### src/rtl/i2c_pkg.sv
// Shared I2C definitions: master FSM states, quarter-phase index and bus level constants.
// Also used by the i2c_slave benches.
package i2c_pkg;

    typedef enum logic [3:0] {
        IDLE,
        S_START,
        S_ADDR,
        S_AACK,
        S_WR,
        S_WACK,
        S_RD,
        S_RACK,
        S_STOP
    } state_t;

    typedef enum logic [1:0] {
        PH_Q0,
        PH_Q1,
        PH_Q2,
        PH_Q3
    } qtr_t;

    localparam logic RW_WRITE = 1'b0;
    localparam logic RW_READ  = 1'b1;
    localparam logic ACK      = 1'b0;
    localparam logic NACK     = 1'b1;

endpackage

### src/rtl/i2c_master_if.sv
// Request/response and SDA/SCL signals of the single-byte I2C master.
// The master modport is the controller's view; slave is the requester/bus side.
interface i2c_master_if;

    logic       ENB;
    logic       START;
    logic [6:0] ADDR;
    logic       RW;
    logic [7:0] D;
    logic [7:0] Q;
    logic       BUSY;
    logic       DONE;
    logic       NACK;
    logic       SCL;
    logic       SDA_O;
    logic       SDA_I;

    modport master (
        input  ENB, START, ADDR, RW, D, SDA_I,
        output Q, BUSY, DONE, NACK, SCL, SDA_O
    );

    modport slave (
        output ENB, START, ADDR, RW, D, SDA_I,
        input  Q, BUSY, DONE, NACK, SCL, SDA_O
    );

endinterface

### src/rtl/i2c_tick_gen.sv
// Quarter-slot prescaler: divides CLK by QTR while running and tracks the quarter index.
// Everything freezes while ENB is low; an idle (not running) generator parks at quarter 0.
module i2c_tick_gen
    import i2c_pkg::*;
#(
    parameter int unsigned QTR = 2
) (
    input  logic CLK,
    input  logic RESET,
    input  logic ENB,
    input  logic run,
    output logic tick,
    output qtr_t qtr
);

    localparam int unsigned   CW       = (QTR > 1) ? $clog2(QTR) : 1;
    localparam logic [CW-1:0] CNT_LAST = CW'(QTR - 1);

    logic [CW-1:0] cnt;

    assign tick = ENB && run && (cnt == CNT_LAST);

    always_ff @(posedge CLK) begin
        if (RESET) begin
            cnt <= '0;
            qtr <= PH_Q0;
        end else if (ENB) begin
            if (!run) begin
                cnt <= '0;
                qtr <= PH_Q0;
            end else if (cnt == CNT_LAST) begin
                cnt <= '0;
                qtr <= qtr_t'(qtr + 2'd1);
            end else begin
                cnt <= cnt + CW'(1);
            end
        end
    end

endmodule

### src/rtl/i2c_master.sv
// Single-byte I2C master: START, address+R/W, one data byte with ACK handling, STOP.
// Bus levels are registered and only updated on quarter boundaries from the tick generator.
module i2c_master
    import i2c_pkg::*;
#(
    parameter int unsigned QTR = 2
) (
    input  logic         CLK,
    input  logic         RESET,
    i2c_master_if.master bus
);

    state_t     state;
    qtr_t       qtr;
    logic       tick;
    logic [2:0] bit_cnt;
    logic [7:0] tx_sr;
    logic [7:0] rx_sr;
    logic [7:0] d_r;
    logic       rw_r;

    i2c_tick_gen #(
        .QTR(QTR)
    ) u_tick (
        .CLK  (CLK),
        .RESET(RESET),
        .ENB  (bus.ENB),
        .run  (bus.BUSY),
        .tick (tick),
        .qtr  (qtr)
    );

    always_ff @(posedge CLK) begin
        if (RESET) begin
            state     <= IDLE;
            bit_cnt   <= '0;
            tx_sr     <= '0;
            rx_sr     <= '0;
            d_r       <= '0;
            rw_r      <= RW_WRITE;
            bus.Q     <= '0;
            bus.BUSY  <= 1'b0;
            bus.DONE  <= 1'b0;
            bus.NACK  <= 1'b0;
            bus.SCL   <= 1'b1;
            bus.SDA_O <= 1'b1;
        end else if (bus.ENB) begin
            bus.DONE <= 1'b0;
            if (state == IDLE) begin
                if (bus.START) begin
                    state    <= S_START;
                    bus.BUSY <= 1'b1;
                    bus.NACK <= 1'b0;
                    tx_sr    <= {bus.ADDR, bus.RW};
                    d_r      <= bus.D;
                    rw_r     <= bus.RW;
                    bit_cnt  <= '0;
                end
            end else if (tick) begin
                unique case (qtr)
                    PH_Q0: ;
                    PH_Q1: begin
                        bus.SCL <= 1'b1;
                        if (state == S_START) bus.SDA_O <= 1'b0;
                    end
                    PH_Q2: begin
                        if (state == S_STOP) bus.SDA_O <= 1'b1;
                        if ((state == S_AACK || state == S_WACK) && bus.SDA_I != ACK)
                            bus.NACK <= 1'b1;
                        if (state == S_RD) rx_sr <= {rx_sr[6:0], bus.SDA_I};
                    end
                    PH_Q3: begin
                        // Slot end: pick the next slot and drive its q0 levels.
                        bus.SCL <= 1'b0;
                        unique case (state)
                            S_START: begin
                                state     <= S_ADDR;
                                bus.SDA_O <= tx_sr[7];
                                tx_sr     <= {tx_sr[6:0], 1'b0};
                                bit_cnt   <= '0;
                            end
                            S_ADDR, S_WR: begin
                                bit_cnt <= bit_cnt + 3'd1;
                                if (bit_cnt == 3'd7) begin
                                    state     <= (state == S_ADDR) ? S_AACK : S_WACK;
                                    bus.SDA_O <= 1'b1;
                                end else begin
                                    bus.SDA_O <= tx_sr[7];
                                    tx_sr     <= {tx_sr[6:0], 1'b0};
                                end
                            end
                            S_AACK: begin
                                if (bus.NACK) begin
                                    state     <= S_STOP;
                                    bus.SDA_O <= 1'b0;
                                end else if (rw_r == RW_READ) begin
                                    state     <= S_RD;
                                    bus.SDA_O <= 1'b1;
                                end else begin
                                    state     <= S_WR;
                                    bus.SDA_O <= d_r[7];
                                    tx_sr     <= {d_r[6:0], 1'b0};
                                end
                            end
                            S_RD: begin
                                bit_cnt <= bit_cnt + 3'd1;
                                if (bit_cnt == 3'd7) begin
                                    state     <= S_RACK;
                                    bus.SDA_O <= NACK;
                                    bus.Q     <= rx_sr;
                                end
                            end
                            S_WACK, S_RACK: begin
                                state     <= S_STOP;
                                bus.SDA_O <= 1'b0;
                            end
                            S_STOP: begin
                                state    <= IDLE;
                                bus.SCL  <= 1'b1;
                                bus.BUSY <= 1'b0;
                                bus.DONE <= 1'b1;
                            end
                            default: ;
                        endcase
                    end
                endcase
            end
        end
    end

endmodule

### src/flat_wrapper.sv
// flat-port wrapper written by rule: the top's interface ports become plain ports
module i2c_master_flat import i2c_pkg::*;
#(
    parameter int unsigned QTR = 2
)
  (CLK, RESET, bus_ENB, bus_START, bus_ADDR, bus_RW, bus_D, bus_SDA_I, bus_Q, bus_BUSY, bus_DONE, bus_NACK, bus_SCL, bus_SDA_O);
  i2c_master_if bus_i ();
  input  logic CLK;
  input  logic RESET;
  input wire logic [$bits(bus_i.ENB)-1:0] bus_ENB;
  input wire logic [$bits(bus_i.START)-1:0] bus_START;
  input wire logic [$bits(bus_i.ADDR)-1:0] bus_ADDR;
  input wire logic [$bits(bus_i.RW)-1:0] bus_RW;
  input wire logic [$bits(bus_i.D)-1:0] bus_D;
  input wire logic [$bits(bus_i.SDA_I)-1:0] bus_SDA_I;
  output wire logic [$bits(bus_i.Q)-1:0] bus_Q;
  output wire logic [$bits(bus_i.BUSY)-1:0] bus_BUSY;
  output wire logic [$bits(bus_i.DONE)-1:0] bus_DONE;
  output wire logic [$bits(bus_i.NACK)-1:0] bus_NACK;
  output wire logic [$bits(bus_i.SCL)-1:0] bus_SCL;
  output wire logic [$bits(bus_i.SDA_O)-1:0] bus_SDA_O;
  assign bus_i.ENB = bus_ENB;
  assign bus_i.START = bus_START;
  assign bus_i.ADDR = bus_ADDR;
  assign bus_i.RW = bus_RW;
  assign bus_i.D = bus_D;
  assign bus_i.SDA_I = bus_SDA_I;
  assign bus_Q = bus_i.Q;
  assign bus_BUSY = bus_i.BUSY;
  assign bus_DONE = bus_i.DONE;
  assign bus_NACK = bus_i.NACK;
  assign bus_SCL = bus_i.SCL;
  assign bus_SDA_O = bus_i.SDA_O;
  i2c_master #(.QTR(QTR)) u_core (.CLK(CLK), .RESET(RESET), .bus(bus_i));
endmodule
### config.mk
export PLATFORM = asap7
export DESIGN_NAME = i2c_master_flat
export DESIGN_NICKNAME = d
export VERILOG_FILES = /design/src/rtl/i2c_pkg.sv /design/src/rtl/i2c_master_if.sv /design/src/rtl/i2c_tick_gen.sv /design/src/rtl/i2c_master.sv /design/src/flat_wrapper.sv
export SDC_FILE = /design/constraint.sdc
export NUM_CORES = 1
export LEC_CHECK = 0
export BUFFER_PORTS_ARGS = -buffer_cell BUFx3_ASAP7_75t_R
export CAP_MARGIN = 20
export CORE_MARGIN = 1
export CORE_UTILIZATION = 55
export CORNER = BC
export CTS_CLUSTER_SIZE = 8
export DETAILED_ROUTE_END_ITERATION = 7
export PLACE_DENSITY_LB_ADDON = 0.2
export SLEW_MARGIN = 20
export SYNTH_ARGS = -nofsm -noshare
export SYNTH_HDL_FRONTEND = slang
export SYNTH_SLANG_ARGS = --single-unit
export TNS_END_PERCENT = 100
### constraint.sdc
# times in ps, capacitances in fF
create_clock -name CLK -period 355 [get_ports CLK]
set_input_delay 35.5 -clock CLK [delete_from_list [all_inputs] [get_ports CLK]]
set_output_delay 35.5 -clock CLK [all_outputs]
set_load 0.5 [all_outputs]
; Word level (Yosys, flattened, before mapping)
; Cells that the tools add are included.
[totals]
ff_bits = 48
[op_classes]
n_addsub = 3
n_eq_ne = 23
mux = 50
bitwise = 1
n_reduce_logical = 29
[ops]
columns = cell, n
row1 = 2-to-1 mux 8 bit, 7
row2 = 2-to-1 mux 4 bit, 7
row3 = one-hot mux 4 bit (6 select lines), 1
row4 = one-hot mux 8 bit (3 select lines), 1
row5 = 2-to-1 mux 1 bit, 22
row6 = AND reduction 5 bit, 4
row7 = "equality test 4 x 3 -> 1 bit, second input constant", 4
row8 = AND reduction 8 bit, 2
row9 = 2-to-1 mux 3 bit, 5
row10 = nonzero test 2 bit, 6
row11 = "inequality test 3 bit, second input constant", 3
row12 = "equality test 4 x 2 -> 1 bit, second input constant", 2
row13 = AND reduction 7 bit, 1
row14 = nonzero test 7 bit, 1
row15 = 2-to-1 mux 2 bit, 3
row16 = "inequality test 3 x 2 -> 1 bit, second input constant", 2
row17 = "inequality test 6 x 3 -> 1 bit, second input constant", 1
row18 = one-hot mux 3 bit (2 select lines), 1
row19 = AND reduction 6 bit, 1
row20 = nonzero test 3 bit, 2
row21 = one-hot mux 1 bit (5 select lines), 1
row22 = "equality test 2 bit, second input constant", 2
row23 = "equality test 4 x 1 -> 1 bit, second input constant", 1
row24 = "equality test 4 bit, second input constant", 1
row25 = other kinds (20), 25

; Longest topological paths before layout
; Gate-level depths: netlist of run 1.
[depth]
word_depth = 7
ltp_mapped = 8
ltp_nobuf = 5

; Modules after synthesis
; From an unflattened synthesis of run 1, not the netlist that was laid out.
[hier_totals]
hier_cells = 295
area_unflattened_um2 = 39.147
[by_module_without_submodules]
columns = module, instances, cells_per_inst, area_each_um2, seq_area_each_um2
row1 = i2c_master, 1, 276, 36.465, 13.122
row2 = i2c_tick_gen, 1, 19, 2.683, 0.875

; Least setup slack after synthesis of run 1
; Ideal clock, no wire load.
[synth_timing]
path_type = reg-to-reg
startpoint = register u_core.state[3]
endpoint = register u_core.state[1]
setup_ps = 10.1
t_arrival_ps = 196.0
required_ps = 344.9
path_slack_ps = 148.9
stages_incl_launch_ff = 8
synth_period_minus_slack_ps = 206.1
path_cell_list = DFFHQNx1 > BUFx6f > AND4x2 > BUFx6f > OR4x2 > AND2x4 > OR4x1 > OA211x2
[synth_via]
elab_chain_len = 7
[synth_lines]
columns = item, line_no
row1 = from (decl), i2c_master.sv:13  ; state_t state;
row2 = from (signal assigned), i2c_master.sv:85  ; state <= (state == S_ADDR) ? S_AACK : S_WACK;
row3 = equality test 4 x 2 -> 1 bit, "i2c_master.sv:75, i2c_master.sv:85"
row4 = 2-to-1 mux 3 bit, i2c_master.sv:85
row5 = 2-to-1 mux 4 bit, i2c_master.sv:84  ; if (bit_cnt == 3'd7) begin
row6 = one-hot mux 4 bit (6 select lines), i2c_master.sv:75  ; unique case (state)
row7 = 2-to-1 mux 4 bit, i2c_master.sv:60  ; unique case (qtr)
row8 = 2-to-1 mux 4 bit, i2c_master.sv:59  ; end else if (tick) begin
row9 = 2-to-1 mux 4 bit, i2c_master.sv:49  ; if (state == IDLE) begin
; Several ways; a longest one is shown, not always the timed one. The select of a mux whose other input is x is not followed.
; A chain may end at the register's enable or synchronous reset.

; Worst setup path after layout of run 1
[layout_timing]
startpoint = register u_core.state[3]
endpoint = register u_core.rx_sr[5]
[layout_via]
elab_chain_len = 3
[layout_lines]
columns = item, line_no
row1 = zero test 4 bit, i2c_master.sv:49
row2 = inverter 1 bit (no line), -
row3 = AND reduction 5 bit (no line) (*), -
row4 = to (signal assigned), i2c_master.sv:70  ; if (state == S_RD) rx_sr <= {rx_sr[6:0], bus.SDA_I};
row5 = to (decl), i2c_master.sv:18  ; logic [7:0] rx_sr;
; Mark *: on every way between the ends. The rest lies on a longest branch, timed or not.

==> results.py, run 1 <==
metrics = {
    "sta": {
        "hold_viol": 0,
        "fin_skew_ps": 4.77,
        "rsz0062_at_grt": "no",
        "layout_min_cycle_time_ps": 256,
        "worst_slew_pin_slew_ps": 137,
        "fin_setup_tns_ps": 0,
        "finalSetupViolations": 0,
        "maxSlewHeadroom_pct": 57.0,
        "maxSlewViolCount": 0,
        "timing.final.crit_share_pct": 72.0,
        "timing.final.ws_setup_ps": 99.4,
        "max_freq_ghz": 3.91,
    },
    "layout": {
        "drive_gt1_share_pct": 34.3,
        "finalNetCount": 330,
        "multi_input_area_um2": 20.5,
        "seq_area_um2": 14.0,
        "num_antenna_cells": 0,
        "instances_no_fill": 369,
        "num-fill-cells": 376,
        "syn_to_final_growth_pct": 9.07,
    },
    "clock_network": {
        "cts_tree": "built",
        "ctsResizeCount": 0,
        "ctsLongestPathBuffers": 2,
        "clock-sinks": 48,
        "cts_setup_buffers": 0,
        "clock-root-buffer": "BUFx2",
        "htree_num_levels": 2,
        "clk_latency_ps": 43,
        "cts_inserted_buffers": 5,
        "cts_hold_buf": 0,
        "cts.clk_slew.worst_paths_ps": 33,
    },
    "power": {
        "p_switching_w": 0.000104,
        "seqPwrFrac_pct": 59.0,
        "power.total_w": 0.000373,
        "clockPowerShare_pct": 26.0,
        "power.leakage_nw": 25.6,
        "swShare_pct": 27.8,
        "ir_drop_v": 0.00210,
        "p_per_area_nw_per_um2": 9020,
        "p_comb_share_pct": 15.1,
        "p_int_w": 0.000270,
    },
    "logic_synthesis": {
        "synthCells": 290,
        "yosysSeqAreaShare_pct": 36.9,
        "syn-num-nets": 311,
        "yosysTopAreaCellShare_pct": 36.9,
        "synth_top_area_cell": "DFFHQNx1",
        "syn_area_um2": 38.0,
        "yosysWarnings": 1,
        "yosysUniqueCellTypes": 34,
        "ys_seq_elements": 48,
        "synth_area_leaders": "DFFHQNx1 37%, OA211x2 9.5%, NAND2x1 9.2%, AOI211x1 4.1%, OA31x2 4.0%",
        "syn_area_per_cell_um2": 0.131,
    },
    "detailed_routing": {
        "wl_per_cell_um": 1.82,
        "wl_m4_um": 59,
        "remaining_drc_errors": 0,
        "vias": 2615,
        "drt_iter0_markers": 56,
        "firstDrtPassIters": 4,
        "wl_m3_um": 309,
        "drt_wl_total_um": 673,
        "m2Wirelength_um": 278,
        "via_per_inst": 7.09,
        "final_antenna_net_count": 0,
    },
    "setup_path": {
        "cp_common_cell": "NAND2x1",
        "worstPathRequired_ps": 389,
        "reg2reg_depth": 5,
        "cp_top_family": "simple AND/OR/NAND/NOR gates",
        "reg2reg_slack_ps": 99,
        "path_buf_inv": 0,
        "timing_worst_setup_path_type": "flip-flop to flip-flop",
        "end_kind": "flip-flop",
        "timing.rr.end": "u_core.rx_sr[5]",
        "critPathMaxFanout": 16,
        "slowest_delay_ps": 74,
        "cpMaxStageDelayCell": "DFFHQNx1",
        "crit_chain": "NAND2x1 -> OR2x2 -> OR5x1 -> NAND2x1 -> OA211x2",
        "cp-start-kind": "flip-flop",
        "reg2reg_from": "u_core.state[3]",
        "worstPathArrival_ps": 289,
    },
    "floorplan": {
        "die_y_um": 10.3,
        "io_pins": 34,
        "die-area_um2": 106,
        "die_w_um": 10.3,
        "rows": 30,
        "start_util_pct": 56.7,
        "coreArea_um2": 66.9,
    },
    "grt": {
        "grt.overflow.total": 0,
        "grt_pass1_vias": 2472,
        "grt_max_degree": 34,
        "grt_pass1_wl_um": 1120,
        "grt_use_total_pct": 7.99,
    },
    "place": {
        "place_ws_ps": 100,
        "place_congestion": 0.562,
        "portBuffers": 33,
        "place_inst": 362,
        "hpwl_um": 483,
    },
    "min_path": {
        "hold_class": "primary input to flip-flop",
        "holdPathStages": 2,
        "hold_end": "u_core.d_r[2]",
        "hold_start": "bus_D[2]",
    },
    "outcome": {
        "outcome": "finished, final reports clean",
    },
    "job": {
        "maxCapViolCount": 0,
    },
}
[synth_stat cells (all sizes together)]
library cell	instances
DFFHQN	48
NAND2	41
INV	31
OA211	31
BUF	24
AND3	13
AND4	13
OA21	12
AO21	11
AOI211	9
OR3	8
NOR2	7
OA31	7
AOI21	6
OR4	6
OR2	5
AND2	3
AO221	3
OAI21	3
OR5	2
AO32	1
AOI221	1
AOI22	1
NAND3	1
NOR3	1
OAI22	1
XOR2	1
[power by group through the flow]
stage          Sequential [W]  Clock (W)  Combinational (W)
2_1_floorplan        0.000225          0          0.0000505
3_3_place_gp         0.000228          0          0.0000559
3_5_place_dp         0.000228          0          0.0000561
4_1_cts              0.000220  0.0000984          0.0000562
5_1_grt              0.000221   0.000104          0.0000588
6_report             0.000220  0.0000970          0.0000562
[cells in the final DEF (no fill, tap or decap), drive strengths merged, types with 8 or more instances in the layout]
cell type  count
AOI211         9
DFFHQN        48
NAND2         41
INV           32
BUF           42
AND4          13
AO21          11
OA21          12
OA211         31
AND3          13
OR3            8
[final cells by class]
cell class / count / area share [%]
repair buffers: 36 / 7.61
clock inverters: 1 / 0.247
inverters: 31 / 3.31
clock buffers: 6 / 1.16
multi-input cells: 187 / 49.6
well taps: 60 / 4.23
flip-flops and latches: 48 / 33.8
[kinds of logic (layout without fill, tap and decap cells)]
family                 Yosys count  after routing  share of synthesized area [%]
AND/OR/NAND/NOR                100            100                           24.7
AO/OA/AOI/OAI                   86             86                           29.0
buffers and inverters           55             74                           8.99
flip-flops                      48             48                           36.9
XOR/XNOR                         1              1                          0.423
[sequential cells by signal, summed over array words and instances (netlist names)]
register           count
u_core.bus.Q           8
u_core.d_r             8
u_core.rx_sr           8
u_core.tx_sr           8
u_core.state           4
u_core.bit_cnt         3
u_core.u_tick.qtr      2
u_core.bus.BUSY        1
u_core.bus.DONE        1
u_core.bus.NACK        1
u_core.bus.SCL         1
u_core.bus.SDA_O       1
u_core.rw_r            1
u_core.u_tick.cnt      1
[metal layers]
metal | up-vias | GRT usage, % | share of wire, %
M1 | 1063 | - | -
M2 | 1388 | 18.8 | 41
M3 | 137 | 14.5 | 46
M4 | 27 | 3.33 | 8.8
M5 | 0 | 2.49 | 3.6
M6 | 0 | 0 | 0
M7 | - | 0 | 0
[worst max path at each step]
stage,start,to,slack (ps),depth (start not counted)
after floorplan,u_core.state[3],u_core.state[1],149,7
after global placement,u_core.state[0],u_core.tx_sr[1],100,5
after detailed placement,u_core.state[0],u_core.tx_sr[5],100,5
after CTS,u_core.state[3],u_core.rx_sr[6],103,5
after global routing,u_core.state[3],u_core.rx_sr[6],90,5
final,u_core.state[3],u_core.rx_sr[5],99,5
[per-stage QoR]
step	utilization, %	area, um^2	hold WS [ps]
5_1_grt	61.9	41.4	6.41
6_report	61.9	41.4	8.61
3_5_place_dp	61.0	40.8	40.5
3_3_place_gp	61.0	40.8	40.4
4_1_cts	61.9	41.4	9.00
2_1_floorplan	-	38.0	39.0
Power figures use the tool's default switching activity.
==> inputs of run 2 (changes only) <==
ABC_AREA = 1   (was default)
CORE_UTILIZATION = 54   (was 55)
clock period = 230 ps   (was 355 ps; I/O delays follow)
==> run 2 against run 1 <==
Die area is 13% higher; via count is 12% higher; sequential power is 57% higher; sequential cell count stayed put; final area is 19% higher; count of clock-buffer cells in the layout is 1 higher; sequential share of layout area is 5.5 points lower; first-iteration DRC count is 54% lower; wire length is 7.1% higher; critical path type unchanged; total power is 98% higher; largest power group unchanged.
==> results.py, run 2 <==
metrics = {
    "outcome": {
        "outcome": "finished, final reports clean",
    },
    "clock_network": {
        "ctsResizeCount": 0,
        "clock-sinks": 48,
        "cts.clk_slew.worst_paths_ps": 33,
        "clk_latency_ps": 42,
        "htree_num_levels": 2,
        "ctsLongestPathBuffers": 2,
        "clock-root-buffer": "BUFx2",
        "cts_inserted_buffers": 5,
        "cts_tree": "built",
    },
    "logic_synthesis": {
        "yosysTopAreaCellShare_pct": 32.4,
        "yosysSeqAreaShare_pct": 32.4,
        "async_flop_share_pct": 0,
        "synth_most_common_cell": "INVx1",
        "ys_seq_elements": 48,
        "yosysUniqueCellTypes": 26,
        "yosysWarnings": 1,
        "synth_ff_type": "DFFHQNx1",
        "synthCells": 351,
        "synth_top_area_cell": "DFFHQNx1",
        "syn-num-nets": 372,
        "synth_commonest_cells": "50 x INVx1, 48 x DFFHQNx1, 39 x OAI21x1",
        "syn_area_um2": 43.1,
        "synth_area_leaders": "DFFHQNx1 32%, OAI21x1 11%, AOI21x1 9.7%, NAND2x1 7.3%, OA21x2 7.1%",
        "syn_area_per_cell_um2": 0.123,
    },
    "floorplan": {
        "io_pins": 34,
        "die_w_um": 10.9,
        "die-area_um2": 120,
        "die_y_um": 10.9,
        "rows": 32,
        "coreArea_um2": 77.0,
        "start_util_pct": 56.0,
    },
    "sta": {
        "hold_viol": 0,
        "timing.final.crit_share_pct": 95.2,
        "max_freq_ghz": 4.57,
        "finalSetupViolations": 0,
        "layout_min_cycle_time_ps": 219,
        "rsz0062_at_grt": "no",
        "maxSlewHeadroom_pct": 77.9,
        "fin_setup_tns_ps": 0,
        "worst_slew_pin_slew_ps": 70.6,
        "maxSlewViolCount": 0,
        "fin_skew_ps": 4.12,
    },
    "power": {
        "power.leakage_nw": 31.7,
        "p_per_area_nw_per_um2": 14900,
        "ir_drop_v": 0.00508,
    },
    "setup_path": {
        "crit_chain": "NAND2x2 -> NOR2x2 -> OAI21x1 -> NOR2x2 -> NAND2x2 -> OAI21x1 -> NOR2x2",
        "timing_worst_setup_path_type": "flip-flop to flip-flop",
        "slowest_delay_ps": 60,
        "cp-start-kind": "flip-flop",
        "end_kind": "flip-flop",
        "cpMaxStageDelayCell": "DFFHQNx1",
        "cp_common_cell": "NOR2x2",
        "critPathMaxFanout": 16,
        "worstPathRequired_ps": 263,
        "worstPathArrival_ps": 252,
    },
    "grt": {
        "grt_use_total_pct": 7.65,
        "grt_pass1_vias": 2757,
        "grt.overflow.total": 0,
        "grt_max_degree": 33,
        "grt_pass1_wl_um": 1210,
    },
    "layout": {
        "syn_to_final_growth_pct": 14.5,
        "num_antenna_cells": 0,
        "final_cell_mix": "50 x INVx1, 48 x DFFHQNx1, 46 x BUFx3",
        "finalNetCount": 420,
        "drive_gt1_share_pct": 33.3,
        "instances_no_fill": 464,
        "layout_commonest_cell": "INVx1",
    },
    "place": {
        "place_inst": 445,
        "hpwl_um": 551,
        "portBuffers": 33,
        "place_congestion": 0.565,
    },
    "min_path": {
        "hold_class": "primary input to flip-flop",
    },
    "detailed_routing": {
        "drt_iter0_markers": 26,
        "firstDrtPassIters": 3,
        "drt_wl_total_um": 721,
        "final_antenna_net_count": 0,
        "vias": 2941,
        "remaining_drc_errors": 0,
        "wl_per_cell_um": 1.55,
        "via_per_inst": 6.34,
    },
    "job": {
        "maxCapViolCount": 0,
    },
}
==> run 2: cell types whose count changed after synthesis, moves of 12 or more <==
cell     previous run  this run
NOR2x1              7        28
INVx1              30        50
OAI21x1             3        39
AND4x1             12         0
OA211x2            31         0
OA21x2             12        30
AOI21x1             6        36
==> run 2: layout make-up <==
class                   instances  area (um^2)
fillers                       445         27.6
inverters                      53         2.36
multi-input cells             233         25.1
clock inverters                 1       0.0729
clock buffers                   7         1.04
repair buffers                 58         4.97
flip-flops and latches         48         14.0
well taps                      64         1.87
==> run 2: repair_timing <==
item	in CTS	in global routing
hold endpoints to repair	25	0
setup buffers	0	0
hold buffers	11	0
==> run 2: final timing paths <==
path / startpoint / endpoint / slack [ps] / cells past startpoint
worst min register to register: u_core.bus.NACK / u_core.bus.NACK / 41 / 1
worst max register to register: u_core.state[0] / u_core.tx_sr[0] / 11 / 7
worst min-delay path: bus_D[6] / u_core.d_r[6] / 3 / 3
worst max-delay path: u_core.state[0] / u_core.tx_sr[0] / 11 / 7
==> run 2: logic make-up (layout without fill, tap and decap cells) <==
group           count (synthesis)  in the layout  share of synthesized area [%]
buf+inv                        70            119                           9.40
simple gates                  114            114                           27.0
compound gates                116            116                           30.1
flops                          48             48                           32.4
xor+xnor                        3              3                           1.12
==> run 2: through the flow <==
step                total power, W  cell area, um^2  utilization, %  worst slack (ps)  hold WS [ps]
global route              0.000756             49.4            64.2              2.78         0.323
detailed placement        0.000517             47.5            61.7              13.2          39.1
finish                    0.000738             49.4            64.2              11.0          2.84
global placement          0.000516             47.5            61.7              13.8          38.8
CTS                       0.000742             49.4            64.2              10.7          2.23
floorplan                 0.000497             43.1               -              16.1          28.6
==> run 2: worst max-delay path, delay by kind of cell (launching register included) <==
kind | cells | cell delay [ps]
flip-flops | 1 | 60
AO/OA/AOI/OAI | 2 | 38
AND/OR/NAND/NOR | 5 | 110
==> run 2: where the power goes <==
part | internal, W | switching, W | total (W)
sequential | 0.000334 | 0.0000122 | 0.000346
combinational | 0.0000711 | 0.0000926 | 0.000164
clock | 0.000120 | 0.000108 | 0.000228
total | 0.000525 | 0.000213 | 0.000738
==> run 2: routing by layer <==
layer  share of wire [%]  track usage (%)  routed length (um)  vias to the layer above
M1                     -                -                   -                     1223
M2                    41             17.6                 293                     1579
M3                    48             14.9                 346                      105
M4                   6.9             1.99                  50                       34
M5                   4.2             2.76                  30                        0
M6                     0                0                   0                        0
M7                     0                0                   0                        -
==> inputs of run 3 (changes only) <==
==> constraint.sdc (replaced) <==
# times in ps, capacitances in fF
create_clock -name CLK -period 230 [get_ports CLK]
set_input_delay 34.5 -clock CLK [delete_from_list [all_inputs] [get_ports CLK]]
set_output_delay 34.5 -clock CLK [all_outputs]
set_load 0.5 [all_outputs]
==> run 3 against run 2 <==
Highest routed layer unchanged; sequential share of layout area rose by 0.29 points; total power fell by 8.5%; largest cell class unchanged; cell count is 0.22% lower; worst setup slack better by 0.38 ps; sequential cell count stayed put; combinational power about the same; final area decreased by 0.91%; clock skew up 1.8 ps; count of clock-buffer cells in the layout is 2 lower; critical path depth increased by 2; register-to-register slack barely moved.
==> results.py, run 3 (synthesized netlist as in run 2, its figures left out) <==
metrics = {
    "setup_path": {
        "timing.rr.end": "u_core.tx_sr[2]",
        "reg2reg_depth": 9,
        "reg2reg_from": "u_core.state[1]",
        "critPathMaxFanout": 16,
        "worstPathArrival_ps": 252,
        "worstPathRequired_ps": 263,
        "timing_worst_setup_path_type": "flip-flop to flip-flop",
        "reg2reg_slack_ps": 11,
        "end_kind": "flip-flop",
        "cp-start-kind": "flip-flop",
    },
    "power": {
        "p_per_area_nw_per_um2": 13800,
        "power.total_w": 0.000675,
        "swShare_pct": 33.5,
        "seqPwrFrac_pct": 51.3,
        "power.leakage_nw": 31.3,
        "p_int_w": 0.000449,
        "p_comb_share_pct": 24.2,
        "p_switching_w": 0.000226,
        "ir_drop_v": 0.00485,
        "clockPowerShare_pct": 24.4,
    },
    "clock_network": {
        "clock-root-buffer": "BUFx2",
        "clock-sinks": 48,
        "clk_latency_ps": 45,
        "cts_inserted_buffers": 5,
        "cts_setup_buffers": 0,
        "htree_num_levels": 2,
        "cts.clk_slew.worst_paths_ps": 37,
        "ctsLongestPathBuffers": 2,
        "cts_tree": "built",
    },
    "detailed_routing": {
        "drt_wl_total_um": 733,
        "firstDrtPassIters": 3,
        "remaining_drc_errors": 0,
        "final_antenna_net_count": 0,
        "via_per_inst": 6.32,
        "vias": 2924,
        "drt_iter0_markers": 43,
        "wl_per_cell_um": 1.58,
    },
    "layout": {
        "drive_gt1_share_pct": 33.3,
        "num_antenna_cells": 0,
        "final_cell_mix": "50 x INVx1, 47 x BUFx3, 47 x DFFHQNx1",
        "finalNetCount": 419,
        "final_util_pct": 63.6,
        "instances_no_fill": 463,
        "syn_to_final_growth_pct": 13.5,
        "layout_commonest_cell": "INVx1",
    },
    "floorplan": {
        "start_util_pct": 56.0,
        "die_w_um": 10.9,
        "io_pins": 34,
        "die-area_um2": 120,
        "die_y_um": 10.9,
        "coreArea_um2": 77.0,
        "rows": 32,
    },
    "grt": {
        "grt_pass1_wl_um": 1230,
        "grt.overflow.total": 0,
        "grt_max_degree": 23,
        "grt_use_total_pct": 7.75,
        "grt_pass1_vias": 2880,
    },
    "sta": {
        "rsz0062_at_grt": "no",
        "maxSlewHeadroom_pct": 77.8,
        "layout_min_cycle_time_ps": 219,
        "finalSetupViolations": 0,
        "whs_ps": 8.68,
        "worst_slew_pin_slew_ps": 71.1,
        "timing.final.crit_share_pct": 95.0,
        "max_freq_ghz": 4.57,
        "maxSlewViolCount": 0,
        "fin_skew_ps": 5.90,
        "hold_viol": 0,
        "fin_setup_tns_ps": 0,
    },
    "min_path": {
        "hold_start": "bus_ENB",
        "hold_end": "u_core.u_tick.cnt",
        "hold_class": "primary input to flip-flop",
        "holdPathStages": 2,
    },
    "place": {
        "place_inst": 446,
        "portBuffers": 33,
        "hpwl_um": 579,
        "place_congestion": 0.565,
    },
    "outcome": {
        "outcome": "finished, final reports clean",
    },
    "job": {
        "maxCapViolCount": 0,
    },
}
-- run 3: cell types whose count changed in the layout (fill, tap and decap cells not counted), sizes merged --
cell / before / now
BUF: 65 / 62
INV: 54 / 56
-- run 3: final cells by class --
type | count | area [um^2]
clock inverters | 3 | 0.335
multi-input cells | 233 | 25.1
flip-flops and latches | 48 | 14.0
clock buffers | 5 | 0.365
fillers | 441 | 28.0
well taps | 64 | 1.87
inverters | 53 | 2.36
repair buffers | 57 | 4.91
-- run 3: worst max-delay path by stage --
stage,slack (ps),end,cells past startpoint,startpoint
6_report,11,u_core.tx_sr[2],9,u_core.state[1]
5_1_grt,4,u_core.tx_sr[2],9,u_core.state[1]
4_1_cts,9,u_core.tx_sr[6],7,u_core.state[0]
3_5_place_dp,13,u_core.tx_sr[6],7,u_core.state[0]
3_3_place_gp,16,u_core.tx_sr[6],8,u_core.state[0]
2_1_floorplan,16,u_core.rx_sr[4],7,u_core.state[0]
-- run 3: layer usage --
layer	track usage, %	wire [um]	up-vias
M6	0	0	0
M2	17.6	305	1563
M7	0	0	-
M3	15.4	356	106
M4	1.96	41	34
M5	2.66	30	0
M1	-	-	1221
-- run 3: metrics by stage --
stage               instance area (um^2)  worst slack, ps
floorplan                           43.1             16.1
global placement                    47.6             16.4
detailed placement                  47.6             12.6
CTS                                 48.3             9.35
global route                        48.9             3.95
finish                              48.9             11.4
-- run 3: critical path, cell delays in order (launching register included) --
cell and delay [ps]:
DFFHQNx1 60, NAND2x2 22, INVx2 10, NAND2x2 9, NOR2x1 9, NOR2x1 16
NOR2x2 19, NAND2x2 33, OAI21x1 16, NOR2x2 8
-- run 3: power groups by stage --
stage	Sequential (W)	Clock [W]	Combinational, W
2_1_floorplan	0.000357	0	0.000140
3_3_place_gp	0.000358	0	0.000159
3_5_place_dp	0.000358	0	0.000160
4_1_cts	0.000346	0.000169	0.000161
5_1_grt	0.000347	0.000176	0.000171
6_report	0.000346	0.000165	0.000164
-- run 3: what timing repair did --
action / in CTS / in global routing
gates resized for setup: 0 / 1
hold buffers: 0 / 9
setup endpoints to repair: 0 / 2
hold endpoints to repair: 0 / 9
